$ cat src/rtl/station_ctrl_fsm_if.sv
// station_ctrl_fsm_if: mode, init and slot inputs plus enable outputs of the station controller
interface station_ctrl_fsm_if #(
  parameter int N_TX = 4,
  parameter int ID_W = 8
);
  logic [2:0]      mode_reg;
  logic [3:0]      slot_id;
  logic            flag_slot_start;
  logic [ID_W-1:0] id_slot;
  logic            ini_done;
  logic            ini_fail;
  logic            ini_start;
  logic            join_start;
  logic            flag_start_token;
  logic            process_en;
  logic [N_TX-1:0] tx_en;
  logic            down_en;
  logic            console_en;
  logic            fault;
  logic [2:0]      state_o;
  modport master (
    output mode_reg, slot_id, flag_slot_start, id_slot, ini_done, ini_fail,
    input  ini_start, join_start, flag_start_token, process_en, tx_en, down_en, console_en, fault, state_o
  );
  modport slave (
    input  mode_reg, slot_id, flag_slot_start, id_slot, ini_done, ini_fail,
    output ini_start, join_start, flag_start_token, process_en, tx_en, down_en, console_en, fault, state_o
  );
endinterface

$ cat src/rtl/station_ctrl_fsm.sv
// station_ctrl_fsm: ring station bring-up sequencer (init, join, token sync, run, download, console, fault)
module station_ctrl_fsm #(
  parameter int N_TX          = 4,
  parameter int ID_W          = 8,
  parameter int INI_TIMEOUT   = 600000,
  parameter int TICK_DIV      = 600,
  parameter int SLOT_ID_A     = 14,
  parameter int SLOT_ID_B     = 13,
  parameter int JOIN_WAIT_A   = 30,
  parameter int JOIN_WAIT_B   = 70,
  parameter int JOIN_WAIT_DEF = 50,
  parameter int MAX_ID_SLOT   = 71,
  parameter int TOKEN_CYCLES  = 1,
  parameter int INI_RETRY     = 3
) (
  input logic clk,
  input logic rst,
  station_ctrl_fsm_if.slave bus
);
  typedef enum logic [2:0] {IDLE, INIT, WAIT_JOIN, SYNC, RUN, DOWN, CONSOLE, FAULT} state_t;
  localparam int WMAX = JOIN_WAIT_A > JOIN_WAIT_B ? (JOIN_WAIT_A > JOIN_WAIT_DEF ? JOIN_WAIT_A : JOIN_WAIT_DEF)
                                                  : (JOIN_WAIT_B > JOIN_WAIT_DEF ? JOIN_WAIT_B : JOIN_WAIT_DEF);
  localparam int CW = $clog2(INI_TIMEOUT + 1);
  localparam int DW = $clog2(TICK_DIV + 1);
  localparam int TW = $clog2(WMAX + 1);
  localparam int KW = TOKEN_CYCLES > 0 ? $clog2(TOKEN_CYCLES + 1) : 1;
  localparam int RW = $clog2(INI_RETRY + 1);
  localparam logic [CW-1:0] TO    = CW'(INI_TIMEOUT);
  localparam logic [DW-1:0] DLAST = DW'(TICK_DIV - 1);
  localparam logic [TW-1:0] TMAX  = TW'(WMAX);
  localparam logic [TW-1:0] WA    = TW'(JOIN_WAIT_A);
  localparam logic [TW-1:0] WB    = TW'(JOIN_WAIT_B);
  localparam logic [TW-1:0] WD    = TW'(JOIN_WAIT_DEF);
  localparam logic [KW-1:0] KMAX  = KW'(TOKEN_CYCLES);
  localparam logic [RW-1:0] RMAX  = RW'(INI_RETRY);
  localparam logic [N_TX-1:0] TX_MAIN = N_TX'(1);
  state_t state_q, state_d;
  logic [CW-1:0] cnt_q, cnt_d;
  logic [DW-1:0] div_q, div_d;
  logic [TW-1:0] tick_q, tick_d;
  logic [KW-1:0] tok_q, tok_d;
  logic [RW-1:0] retry_q, retry_d;
  logic strobe_q, strobe_d, ini_start_q, ini_start_d, flag_q, flag_d, join_q, join_d;
  logic proc_q, proc_d, down_q, down_d, cons_q, cons_d, fault_q, fault_d;
  logic [N_TX-1:0] tx_q, tx_d;
  logic [TW-1:0] wait_w;
  logic [RW-1:0] retry_inc;
  logic m_down, ifail, to_down, to_idle;
  assign wait_w    = bus.slot_id == 4'(SLOT_ID_A) ? WA : bus.slot_id == 4'(SLOT_ID_B) ? WB : WD;
  assign retry_inc = retry_q + 1'b1;
  assign m_down    = bus.mode_reg == 3'b100;
  assign ifail     = cnt_q >= TO || (bus.ini_fail && !bus.ini_done);
  // next-state, counter and registered-output decode; shared exits into DOWN/IDLE applied after the case
  always_comb begin
    state_d = state_q;
    cnt_d = cnt_q;
    div_d = div_q;
    tick_d = tick_q;
    tok_d = tok_q;
    retry_d = retry_q;
    strobe_d = state_q == SYNC && bus.flag_slot_start && bus.id_slot == ID_W'(MAX_ID_SLOT);
    ini_start_d = 1'b0;
    flag_d = 1'b0;
    join_d = join_q;
    proc_d = proc_q;
    tx_d = tx_q;
    down_d = down_q;
    cons_d = cons_q;
    fault_d = fault_q;
    to_down = 1'b0;
    to_idle = 1'b0;
    case (state_q)
      IDLE: begin
        to_down = m_down;
        if (!m_down) begin
          state_d = INIT;
          ini_start_d = 1'b1;
          cnt_d = '0;
        end
      end
      INIT: begin
        cnt_d = cnt_q == TO ? cnt_q : cnt_q + 1'b1;
        if (m_down) to_down = 1'b1;
        else if (ifail) begin
          retry_d = retry_inc;
          state_d = retry_inc >= RMAX ? FAULT : IDLE;
          fault_d = retry_inc >= RMAX;
          tx_d = '0;
          proc_d = 1'b0;
        end else if (bus.ini_done) begin
          retry_d = '0;
          state_d = WAIT_JOIN;
          tx_d = ~TX_MAIN;
          div_d = '0;
          tick_d = '0;
        end
      end
      WAIT_JOIN: begin
        div_d = div_q == DLAST ? '0 : div_q + 1'b1;
        tick_d = (div_q == DLAST && tick_q != TMAX) ? tick_q + 1'b1 : tick_q;
        if (tick_q >= wait_w || bus.flag_slot_start) begin
          state_d = SYNC;
          join_d = tick_q < wait_w;
          flag_d = tick_q >= wait_w;
          proc_d = 1'b1;
          tok_d = '0;
        end
      end
      SYNC: begin
        tx_d = tx_q | TX_MAIN;
        tok_d = (strobe_q && tok_q != KMAX) ? tok_q + 1'b1 : tok_q;
        if (tok_q >= KMAX) begin
          state_d = RUN;
          join_d = 1'b1;
        end
      end
      RUN: begin
        to_down = m_down;
        if (bus.mode_reg == 3'b010) begin
          state_d = CONSOLE;
          proc_d = 1'b0;
          cons_d = 1'b1;
        end
      end
      CONSOLE: begin
        to_down = m_down;
        to_idle = bus.mode_reg == 3'b001;
      end
      DOWN: begin
        to_idle = !m_down;
        retry_d = m_down ? retry_q : '0;
      end
      FAULT: to_down = m_down;
      default: state_d = IDLE;
    endcase
    if (to_down) begin
      state_d = DOWN;
      down_d = 1'b1;
      tx_d = TX_MAIN;
      proc_d = 1'b0;
      cons_d = 1'b0;
      fault_d = 1'b0;
    end
    if (to_idle) begin
      state_d = IDLE;
      down_d = 1'b0;
      cons_d = 1'b0;
      proc_d = 1'b0;
      tx_d = '0;
    end
  end
  // state, counters and outputs; low rst wins over every input
  always_ff @(posedge clk) begin
    if (!rst) begin
      state_q <= IDLE;
      cnt_q <= '0;
      div_q <= '0;
      tick_q <= '0;
      tok_q <= '0;
      retry_q <= '0;
      strobe_q <= 1'b0;
      ini_start_q <= 1'b0;
      flag_q <= 1'b0;
      join_q <= 1'b1;
      proc_q <= 1'b0;
      tx_q <= '0;
      down_q <= 1'b0;
      cons_q <= 1'b0;
      fault_q <= 1'b0;
    end else begin
      state_q <= state_d;
      cnt_q <= cnt_d;
      div_q <= div_d;
      tick_q <= tick_d;
      tok_q <= tok_d;
      retry_q <= retry_d;
      strobe_q <= strobe_d;
      ini_start_q <= ini_start_d;
      flag_q <= flag_d;
      join_q <= join_d;
      proc_q <= proc_d;
      tx_q <= tx_d;
      down_q <= down_d;
      cons_q <= cons_d;
      fault_q <= fault_d;
    end
  end
  assign bus.state_o          = state_q;
  assign bus.ini_start        = ini_start_q;
  assign bus.flag_start_token = flag_q;
  assign bus.join_start       = join_q;
  assign bus.process_en       = proc_q;
  assign bus.tx_en            = tx_q;
  assign bus.down_en          = down_q;
  assign bus.console_en       = cons_q;
  assign bus.fault            = fault_q;
endmodule

$ cat src/flat_wrapper.sv
// flat-port wrapper written by rule: the top's interface ports become plain ports
module station_ctrl_fsm_flat 
#(
  parameter int N_TX          = 4,
  parameter int ID_W          = 8,
  parameter int INI_TIMEOUT   = 600000,
  parameter int TICK_DIV      = 600,
  parameter int SLOT_ID_A     = 14,
  parameter int SLOT_ID_B     = 13,
  parameter int JOIN_WAIT_A   = 30,
  parameter int JOIN_WAIT_B   = 70,
  parameter int JOIN_WAIT_DEF = 50,
  parameter int MAX_ID_SLOT   = 71,
  parameter int TOKEN_CYCLES  = 1,
  parameter int INI_RETRY     = 3
)
  (clk, rst, bus_mode_reg, bus_slot_id, bus_flag_slot_start, bus_id_slot, bus_ini_done, bus_ini_fail, bus_ini_start, bus_join_start, bus_flag_start_token, bus_process_en, bus_tx_en, bus_down_en, bus_console_en, bus_fault, bus_state_o);
  station_ctrl_fsm_if #(.N_TX(N_TX), .ID_W(ID_W)) bus_i ();
  input logic clk;
  input logic rst;
  input wire logic [$bits(bus_i.mode_reg)-1:0] bus_mode_reg;
  input wire logic [$bits(bus_i.slot_id)-1:0] bus_slot_id;
  input wire logic [$bits(bus_i.flag_slot_start)-1:0] bus_flag_slot_start;
  input wire logic [$bits(bus_i.id_slot)-1:0] bus_id_slot;
  input wire logic [$bits(bus_i.ini_done)-1:0] bus_ini_done;
  input wire logic [$bits(bus_i.ini_fail)-1:0] bus_ini_fail;
  output wire logic [$bits(bus_i.ini_start)-1:0] bus_ini_start;
  output wire logic [$bits(bus_i.join_start)-1:0] bus_join_start;
  output wire logic [$bits(bus_i.flag_start_token)-1:0] bus_flag_start_token;
  output wire logic [$bits(bus_i.process_en)-1:0] bus_process_en;
  output wire logic [$bits(bus_i.tx_en)-1:0] bus_tx_en;
  output wire logic [$bits(bus_i.down_en)-1:0] bus_down_en;
  output wire logic [$bits(bus_i.console_en)-1:0] bus_console_en;
  output wire logic [$bits(bus_i.fault)-1:0] bus_fault;
  output wire logic [$bits(bus_i.state_o)-1:0] bus_state_o;
  assign bus_i.mode_reg = bus_mode_reg;
  assign bus_i.slot_id = bus_slot_id;
  assign bus_i.flag_slot_start = bus_flag_slot_start;
  assign bus_i.id_slot = bus_id_slot;
  assign bus_i.ini_done = bus_ini_done;
  assign bus_i.ini_fail = bus_ini_fail;
  assign bus_ini_start = bus_i.ini_start;
  assign bus_join_start = bus_i.join_start;
  assign bus_flag_start_token = bus_i.flag_start_token;
  assign bus_process_en = bus_i.process_en;
  assign bus_tx_en = bus_i.tx_en;
  assign bus_down_en = bus_i.down_en;
  assign bus_console_en = bus_i.console_en;
  assign bus_fault = bus_i.fault;
  assign bus_state_o = bus_i.state_o;
  station_ctrl_fsm #(.N_TX(N_TX), .ID_W(ID_W), .INI_TIMEOUT(INI_TIMEOUT), .TICK_DIV(TICK_DIV), .SLOT_ID_A(SLOT_ID_A), .SLOT_ID_B(SLOT_ID_B), .JOIN_WAIT_A(JOIN_WAIT_A), .JOIN_WAIT_B(JOIN_WAIT_B), .JOIN_WAIT_DEF(JOIN_WAIT_DEF), .MAX_ID_SLOT(MAX_ID_SLOT), .TOKEN_CYCLES(TOKEN_CYCLES), .INI_RETRY(INI_RETRY)) u_core (.clk(clk), .rst(rst), .bus(bus_i));
endmodule
$ cat config.mk
export PLATFORM = asap7
export DESIGN_NAME = station_ctrl_fsm_flat
export DESIGN_NICKNAME = d
export VERILOG_FILES = /design/src/rtl/station_ctrl_fsm_if.sv /design/src/rtl/station_ctrl_fsm.sv /design/src/flat_wrapper.sv
export SDC_FILE = /design/constraint.sdc
export NUM_CORES = 1
export LEC_CHECK = 0
export BUFFER_PORTS_ARGS = -buffer_cell BUFx2_ASAP7_75t_R
export CAP_MARGIN = 20
export CORE_MARGIN = 2.5
export CORE_UTILIZATION = 65
export CORNER = BC
export CTS_BUF_LIST = BUFx4_ASAP7_75t_R
export CTS_CLUSTER_SIZE = 16
export DETAILED_ROUTE_END_ITERATION = 16
export GPL_TIMING_DRIVEN = 0
export PLACE_DENSITY = 0.88
export SETUP_SLACK_MARGIN = 5.0
export SYNTH_ARGS = -nofsm -noshare
export SYNTH_HDL_FRONTEND = slang
export SYNTH_SLANG_ARGS = --single-unit
export TNS_END_PERCENT = 10
$ cat constraint.sdc
# times in ps, capacitances in fF
create_clock -name clk -period 470 [get_ports clk]
set_input_delay 94 -clock clk [delete_from_list [all_inputs] [get_ports clk]]
set_output_delay 94 -clock clk [all_outputs]
set_load 1 [all_outputs]
==> results.cfg, run 1 <==
[sta]
fmax_ghz = 3.94
tightest_slew_ps = 60.0
setup_viol = 0
slew_headroom_pct = 81.2
clock_skew_ps = 3.36
fin_setup_tns_ps = 0
period_share_pct = 54.1
hold_viol = 0
rsz0062_at_grt = no
slew_viol_final = 0
min_period_ps = 254

[global_routing]
grt_pass1_wl_um = 1520
grt_overflow = 0
grt_max_degree = 17
track_usage_pct = 6.28
grt_pass1_vias = 3288

[hold_path]
hold_path.class = flop to flop

[critical_path]
worst-path-buf-inv = 3
critical-path-top-delay-family = simple AND/OR/NAND/NOR gates
path_cells = BUFx2, INVx1, OR3x1, BUFx2, OR3x1, OA211x2, OR5x1, OAI21x1
critPathMaxStageDelay_ps = 41
arrival_ps = 290
start_kind = primary input
crit_fanout = 8
cp-end-kind = flop
path_class = primary input to flop
crit_required_ps = 506
cp_slowest_cell = OA211x2

[placement]
port_buffers = 33
dp.cells = 466
gp_congestion = 0.573
hpwl_um = 712

[yosys]
ys_ff_latch = 53
syn_nets = 393
ys_seq_area_share_pct = 33.7
synth_ff_type = DFFHQNx1
synth_cells = 373
synth.distinct_cells = 36
synth_area_um2 = 45.8
synthArstFlopShare_pct = 0
ys_warn_count = 1
avgSynthCellArea_um2 = 0.123

[power_and_ir_drop]
p_leak_nw = 32.4
ir_drop_v = 0.00297
powerDensity_nw_per_um2 = 10900

[clock_tree]
clkSlewWorstSetupHoldPaths_ps = 24
clk_root_buffer_cell = BUFx4
clk_latency_ps = 45
post-cts-setup-buffer-count = 0
cts_tree = built
h-tree-depth = 2
ctsHoldBuffers = 0
post_cts_resize_count = 0
clock_path_buffers = 2
numCtsBuffers = 5
cts_sinks = 53

[floorplanning]
initial_utilization_pct = 68.0
core_area_um2 = 67.4
num_io_pins = 34
die_x_um = 13.4
dieArea_um2 = 179
rows = 30
die_h_um = 13.4

[drt]
avgRoutedWirePerCell_um = 1.99
via_count = 3552
drt_iter0_drc = 144
drtPass1Iterations = 4
via_per_inst = 7.49
ant_nets = 0
routed_wl_um = 941
remaining_drc_errors = 0

[layout]
final_cell_mix = 53 x DFFHQNx1, 47 x BUFx2, 43 x INVx1
drive_above_1_share_pct = 34.8
syn_to_final_growth_pct = 10.8
final_nets = 433
layout.cells.non_filler = 474
final_common_cell = DFFHQNx1
n_antenna_cell = 0

[status]
status = finished, final reports clean

[flow_run]
maxCapViolCount = 0
sequential cells by signal (all words and copies together) (netlist names), 2 cells and up:
signal,flops
u_core.cnt_q,20
u_core.tick_q,7
u_core.div_q,10
u_core.retry_q,2
u_core.bus.tx_en,2
u_core.bus.state_o,3
cell usage after synthesis, drive strengths merged (2+ instances only):
master	number	area, um2
OA31	3	0.656
AO31	2	0.467
OR4	12	1.24
OR5	10	1.17
OA21	19	1.94
AND3	34	2.97
OAI21	18	2.10
OR2	12	1.08
XNOR2	2	0.321
AND5	6	0.700
OA211	14	1.63
NOR2	5	0.437
DFFHQN	53	15.5
XOR2	4	0.642
OR3	28	2.45
AO32	3	0.350
INV	44	1.94
BUF	18	1.49
AND4	13	1.37
NAND2	23	2.01
AND2	20	1.81
AOI21	6	0.700
AOI211	5	0.875
AO21	15	1.34
per-stage QoR:
stage               total power [mW]  area (um2)  util, %  setup slack, ps  hold WS, ps
floorplan                      0.425        45.8        -              200         35.3
CTS                            0.551        50.8     75.4              218         37.7
global placement               0.463        50.0     74.2              169         36.4
finish                         0.554        50.8     75.4              216         38.0
detailed placement             0.466        50.0     74.2              169         37.4
global route                   0.569        50.8     75.4              211         39.6
power by group:
part	switching, mW	internal, mW	total [mW]
clock network	0.0584	0.0337	0.0921
logic	0.150	0.110	0.260
registers	0.00957	0.192	0.202
final timing paths:
kind / slack (ps) / to / depth (start not counted) / start
max: 216 / u_core.bus.state_o[0] / 8 / bus_mode_reg[2]
min: 38 / u_core.bus.down_en / 1 / u_core.bus.down_en
max reg2reg: 225 / u_core.div_q[2] / 7 / u_core.bus.state_o[1]
min reg2reg: 38 / u_core.bus.down_en / 1 / u_core.bus.down_en
area by class of cell:
type / count / area (um2)
clock buffers: 6 / 0.612
fillers: 386 / 16.6
plain buffers: 18 / 1.49
flip-flops and latches: 53 / 15.5
inverters: 44 / 1.94
clock inverters: 2 / 0.175
well taps: 60 / 1.75
repair buffers: 33 / 2.41
multi-input cells: 258 / 26.9
layer usage:
layer  vias up  routed length (um)  track usage [%]
M7           -                   0                0
M6           0                   0                0
M5           2                  37             1.98
M4          36                  89             1.70
M3         226                 456             12.4
M2        1868                 357             14.2
M1        1420                   -                -
cells by family after synthesis:
| kind of cell | synth area share (%) |
|---|---|
| simple gates | 33.6 |
| compound gates | 23.1 |
| buf+inv | 7.48 |
| flops | 33.7 |
| xor+xnor | 2.10 |
No activity file was read; power rests on OpenSTA's default activity.
==> run 2, diff against run 1 <==
--- a/config.mk
+++ b/config.mk
@@ -8,13 +8,13 @@
 export BUFFER_PORTS_ARGS = -buffer_cell BUFx2_ASAP7_75t_R
 export CAP_MARGIN = 20
 export CORE_MARGIN = 2.5
-export CORE_UTILIZATION = 65
+export CORE_UTILIZATION = 61
 export CORNER = BC
 export CTS_BUF_LIST = BUFx4_ASAP7_75t_R
 export CTS_CLUSTER_SIZE = 16
 export DETAILED_ROUTE_END_ITERATION = 16
 export GPL_TIMING_DRIVEN = 0
-export PLACE_DENSITY = 0.88
+export PLACE_DENSITY = 0.83
 export SETUP_SLACK_MARGIN = 5.0
 export SYNTH_ARGS = -nofsm -noshare
 export SYNTH_HDL_FRONTEND = slang
==> constraint.sdc (replaced) <==
# times in ps, capacitances in fF
create_clock -name clk -period 250 [get_ports clk]
set_input_delay 50 -clock clk [delete_from_list [all_inputs] [get_ports clk]]
set_output_delay 50 -clock clk [all_outputs]
set_load 1 [all_outputs]
==> run 2 against run 1 <==
Global-route usage decreased by 0.35 points. Wire length decreased by 1.9%. Sequential power increased by 88%. Non-clock buffer count increased by 1. Largest cell class unchanged.
==> results.cfg, run 2 (same netlist as run 1, synthesis figures left out) <==
[sta]
hold_viol = 0
clock_skew_ps = 4.09
rsz0062_at_grt = yes
slew_viol_final = 0
slew_headroom_pct = 84.7
fin_setup_tns_ps = 0
holdWs_ps = 11.9
setup_viol = 0
fmax_ghz = 4.10
tightest_slew_ps = 48.8
period_share_pct = 97.6
min_period_ps = 244

[critical_path]
cp-end-kind = flop
rr_worst_depth = 7
arrival_ps = 281
crit_required_ps = 287
worstReg2RegStart = u_core.bus.state_o[1]
path_class = flop to flop
crit_fanout = 10
timing.rr.end = u_core.div_q[6]
start_kind = flop
regToRegSetupSlack_ps = 6

[drt]
dr_wl_m3_um = 438
top_layer_used = M5
routed_wl_um = 923
wl_m2_um = 355
wl_m4_um = 93
via_count = 3532
drt_iter0_drc = 95
via_per_inst = 7.40
avgRoutedWirePerCell_um = 1.94
drtPass1Iterations = 4
remaining_drc_errors = 0
ant_nets = 0

[clock_tree]
clk_latency_ps = 45
ctsHoldBuffers = 0
clock_path_buffers = 2
numCtsBuffers = 5
cts_tree = built
h-tree-depth = 2
clk_root_buffer_cell = BUFx4
clkSlewWorstSetupHoldPaths_ps = 24
cts_sinks = 53

[layout]
final_common_cell = DFFHQNx1
regMostFlops = u_core.cnt_q
drive_above_1_share_pct = 34.9
reg_top3 = u_core.cnt_q x20, u_core.div_q x10, u_core.tick_q x7
n_antenna_cell = 0
final_core_utilization_pct = 70.9
final_cell_mix = 53 x DFFHQNx1, 46 x BUFx2, 43 x INVx1
final_nets = 434
syn_to_final_growth_pct = 11.1
largest_reg_flops = 20

[hold_path]
hold_depth = 2
min_from = bus_id_slot[1]
hold_path.class = primary input to flop
hold-path-endpoint = u_core.strobe_q

[power_and_ir_drop]
ir_drop_v = 0.00665
p_leak_nw = 32.5
powerDensity_nw_per_um2 = 20400

[floorplanning]
dieArea_um2 = 187
initial_utilization_pct = 63.8
die_h_um = 13.7
core_area_um2 = 71.9
num_io_pins = 34
die_x_um = 13.7
rows = 31

[placement]
port_buffers = 33
hpwl_um = 708
gp_congestion = 0.573

[global_routing]
grt_overflow = 0
grt_max_degree = 17
grt_pass1_vias = 3167
grt_pass1_wl_um = 1480
track_usage_pct = 5.93

[status]
status = finished, final reports clean

[flow_run]
maxCapViolCount = 0
## run 2: cell count changes in the layout (fill, tap and decap cells not counted), sizes merged
cell  change
INV       +1
## run 2: stage by stage
step / std cells / setup WS, ps / power (mW) / area, um2
floorplan: 373 / 23.4 / 0.799 / 45.8
global placement: 468 / -7.01 / 0.872 / 50.0
detailed placement: 468 / -7.49 / 0.875 / 50.0
CTS: 476 / 5.64 / 1.03 / 50.8
global route: 477 / 2.04 / 1.07 / 50.9
finish: 477 / 6.12 / 1.04 / 50.9
## run 2: report_power, final
| part | internal [mW] | switching [mW] |
|---|---|---|
| Combinational | 0.215 | 0.280 |
| Clock | 0.0548 | 0.107 |
| Sequential | 0.362 | 0.0182 |
| Total | 0.632 | 0.405 |
## run 2: worst max-delay path: stages (launching register included)
cell,delay [ps]
DFFHQNx1,48
BUFx2,28
OR3x1,37
OA31x2,33
AO21x1,28
BUFx3,26
OAI21x1,11
OA211x2,20
## run 2: area by class of cell
cell class / count / area (um2)
inverters: 44 / 1.94
flip-flops and latches: 53 / 15.5
plain buffers: 18 / 1.50
repair buffers: 34 / 2.55
clock inverters: 3 / 0.219
fillers: 384 / 20.9
well taps: 62 / 1.81
multi-input cells: 258 / 26.9
clock buffers: 5 / 0.510
## run 2: worst max path at each step
stage                                 end  cells past startpoint                  start  slack, ps
finish                    u_core.div_q[6]                      7  u_core.bus.state_o[1]          6
global route              u_core.div_q[6]                      7  u_core.bus.state_o[1]          2
CTS                       u_core.div_q[6]                      7  u_core.bus.state_o[1]          6
detailed placement  u_core.bus.state_o[2]                      8        bus_mode_reg[2]         -7
global placement    u_core.bus.state_o[0]                      8        bus_mode_reg[2]         -7
floorplan                 u_core.div_q[6]                      7  u_core.bus.state_o[1]         23
## run 2: metal layers
metal	global-route usage, %	vias to the layer above
M1	-	1422
M2	13.5	1872
M3	11.8	211
M4	1.66	27
M5	1.76	0
M6	0	0
M7	0	-
## run 2: timing repair
action / 4_1_cts / 5_1_grt
resized for setup: 0 / 1
setup endpoints to repair: 0 / 8
setup buffers: 0 / 1
==> run 3, diff against run 2 <==
==> constraint.sdc (replaced) <==
# times in ps, capacitances in fF
create_clock -name clk -period 225 [get_ports clk]
set_input_delay 45 -clock clk [delete_from_list [all_inputs] [get_ports clk]]
set_output_delay 45 -clock clk [all_outputs]
set_load 1 [all_outputs]
==> run 3 against run 2 <==
Clock-buffer cell count increased by 1. Non-clock buffer count increased by 15. Critical path type unchanged. Setup slack got worse by 3.9 ps. Global-route usage increased by 0.15 points. Worst hold slack got worse by 3.9 ps.
==> results.cfg, run 3 (same netlist as run 1, synthesis figures left out) <==
[sta]
hold_viol = 0
min_period_ps = 223
tightest_slew_ps = 51.1
clock_skew_ps = 3.33
slew_viol_final = 0
period_share_pct = 99.0
fin_setup_tns_ps = 0
fmax_ghz = 4.49
layout_setup_ws_ps = 2.19
slew_headroom_pct = 84.0
setup_viol = 0
rsz0062_at_grt = yes

[drt]
ant_nets = 0
drt_iter0_drc = 134
remaining_drc_errors = 0
drtPass1Iterations = 4
via_count = 3562
routed_wl_um = 933
via_per_inst = 7.25
avgRoutedWirePerCell_um = 1.90

[clock_tree]
numCtsBuffers = 5
clk_root_buffer_cell = BUFx4
clk_latency_ps = 44
clkSlewWorstSetupHoldPaths_ps = 21
clock_path_buffers = 2
cts_sinks = 53
cts_tree = built
h-tree-depth = 2

[global_routing]
track_usage_pct = 6.08
grt_max_degree = 15
grt_pass1_wl_um = 1510
grt_pass1_vias = 3220
grt_overflow = 0

[critical_path]
cpMostUsedCell = OA211x2
worst-path-buf-inv = 1
critical-path-top-delay-family = compound AO/OA/AOI/OAI gates
critPathMaxStageDelay_ps = 48
arrival_ps = 259
path_class = flop to flop
path_cells = OR5x1, OA211x2, OAI21x1, BUFx6f, AO211x2, AND2x4, OA211x2
cp-end-kind = flop
start_kind = flop
crit_fanout = 8
cp_slowest_cell = DFFHQNx1
crit_required_ps = 261

[power_and_ir_drop]
ir_drop_v = 0.00630
p_leak_nw = 35.5
powerDensity_nw_per_um2 = 22600

[placement]
dp.cells = 468
port_buffers = 33
hpwl_um = 705
dpl-instance-area_um2 = 50.1
gp_congestion = 0.559
preCtsSetupSlack_ps = -27.4

[floorplanning]
num_io_pins = 34
dieArea_um2 = 187
rows = 31
core_area_um2 = 71.9
initial_utilization_pct = 63.8
die_x_um = 13.7
die_h_um = 13.7

[layout]
drive_above_1_share_pct = 39.9
regMostFlops = u_core.cnt_q
n_antenna_cell = 0
final_common_cell = DFFHQNx1
layout.cells.non_filler = 491
syn_to_final_growth_pct = 15.0
fill_cells = 395
largest_reg_flops = 20
final_nets = 449
final_cell_mix = 48 x DFFHQNx1, 43 x BUFx2, 42 x INVx1
final_cell_area_um2 = 52.7
reg_top3 = u_core.cnt_q x20, u_core.div_q x10, u_core.tick_q x7

[flow_run]
maxCapViolCount = 0

[status]
status = finished, final reports clean

[hold_path]
hold_path.class = primary input to flop
run 3: metrics by stage:
step	hold slack [ps]	total power, mW	util, %
detailed placement	37.3	0.974	69.6
finish	8.01	1.19	73.3
global route	6.37	1.23	73.3
floorplan	35.3	0.889	-
CTS	7.39	1.16	71.7
global placement	36.4	0.970	69.6
run 3: repair_timing:
item | in CTS | in global routing
endpoints found under the hold margin | 0 | 0
gates resized for setup | 11 | 10
setup buffers | 6 | 10
hold buffers | 0 | 0
setup endpoints to repair | 26 | 28
pin swaps | 11 | 14
run 3: worst reg2reg max path, stage by stage, from the launching register on:
cell	delay, ps
DFFHQNx1	48
OR5x1	34
OA211x2	31
OAI21x1	14
BUFx6f	17
AO211x2	30
AND2x4	20
OA211x2	20
run 3: final timing paths:
kind	start	to	slack (ps)	depth (start not counted)
hold / removal	bus_id_slot[1]	u_core.strobe_q	8	2
setup / recovery	u_core.cnt_q[6]	u_core.div_q[6]	2	7
setup reg to reg	u_core.cnt_q[6]	u_core.div_q[6]	2	7
hold reg to reg	u_core.bus.down_en	u_core.bus.down_en	37	1
run 3: per-layer routing:
layer | share of wire [%] | wire, um | GRT usage [%]
M2 | 38 | 358 | 14.0
M4 | 10 | 97 | 1.81
M5 | 4.0 | 37 | 1.89
M3 | 47 | 440 | 11.8
M6 | 0 | 0 | 0
M7 | 0 | 0 | 0
run 3: where the power goes:
part	internal, mW	switching (mW)
Sequential	0.404	0.0197
Clock	0.0659	0.109
Combinational	0.272	0.320
run 3: final cells by class:
class	instances	area (um2)	area share, %
plain buffers	18	1.78	3.38
clock buffers	6	0.612	1.16
clock inverters	1	0.0583	0.111
inverters	44	1.97	3.74
multi-input cells	258	27.1	51.4
flip-flops and latches	53	15.5	29.5
well taps	62	1.81	3.43
repair buffers	49	3.86	7.33
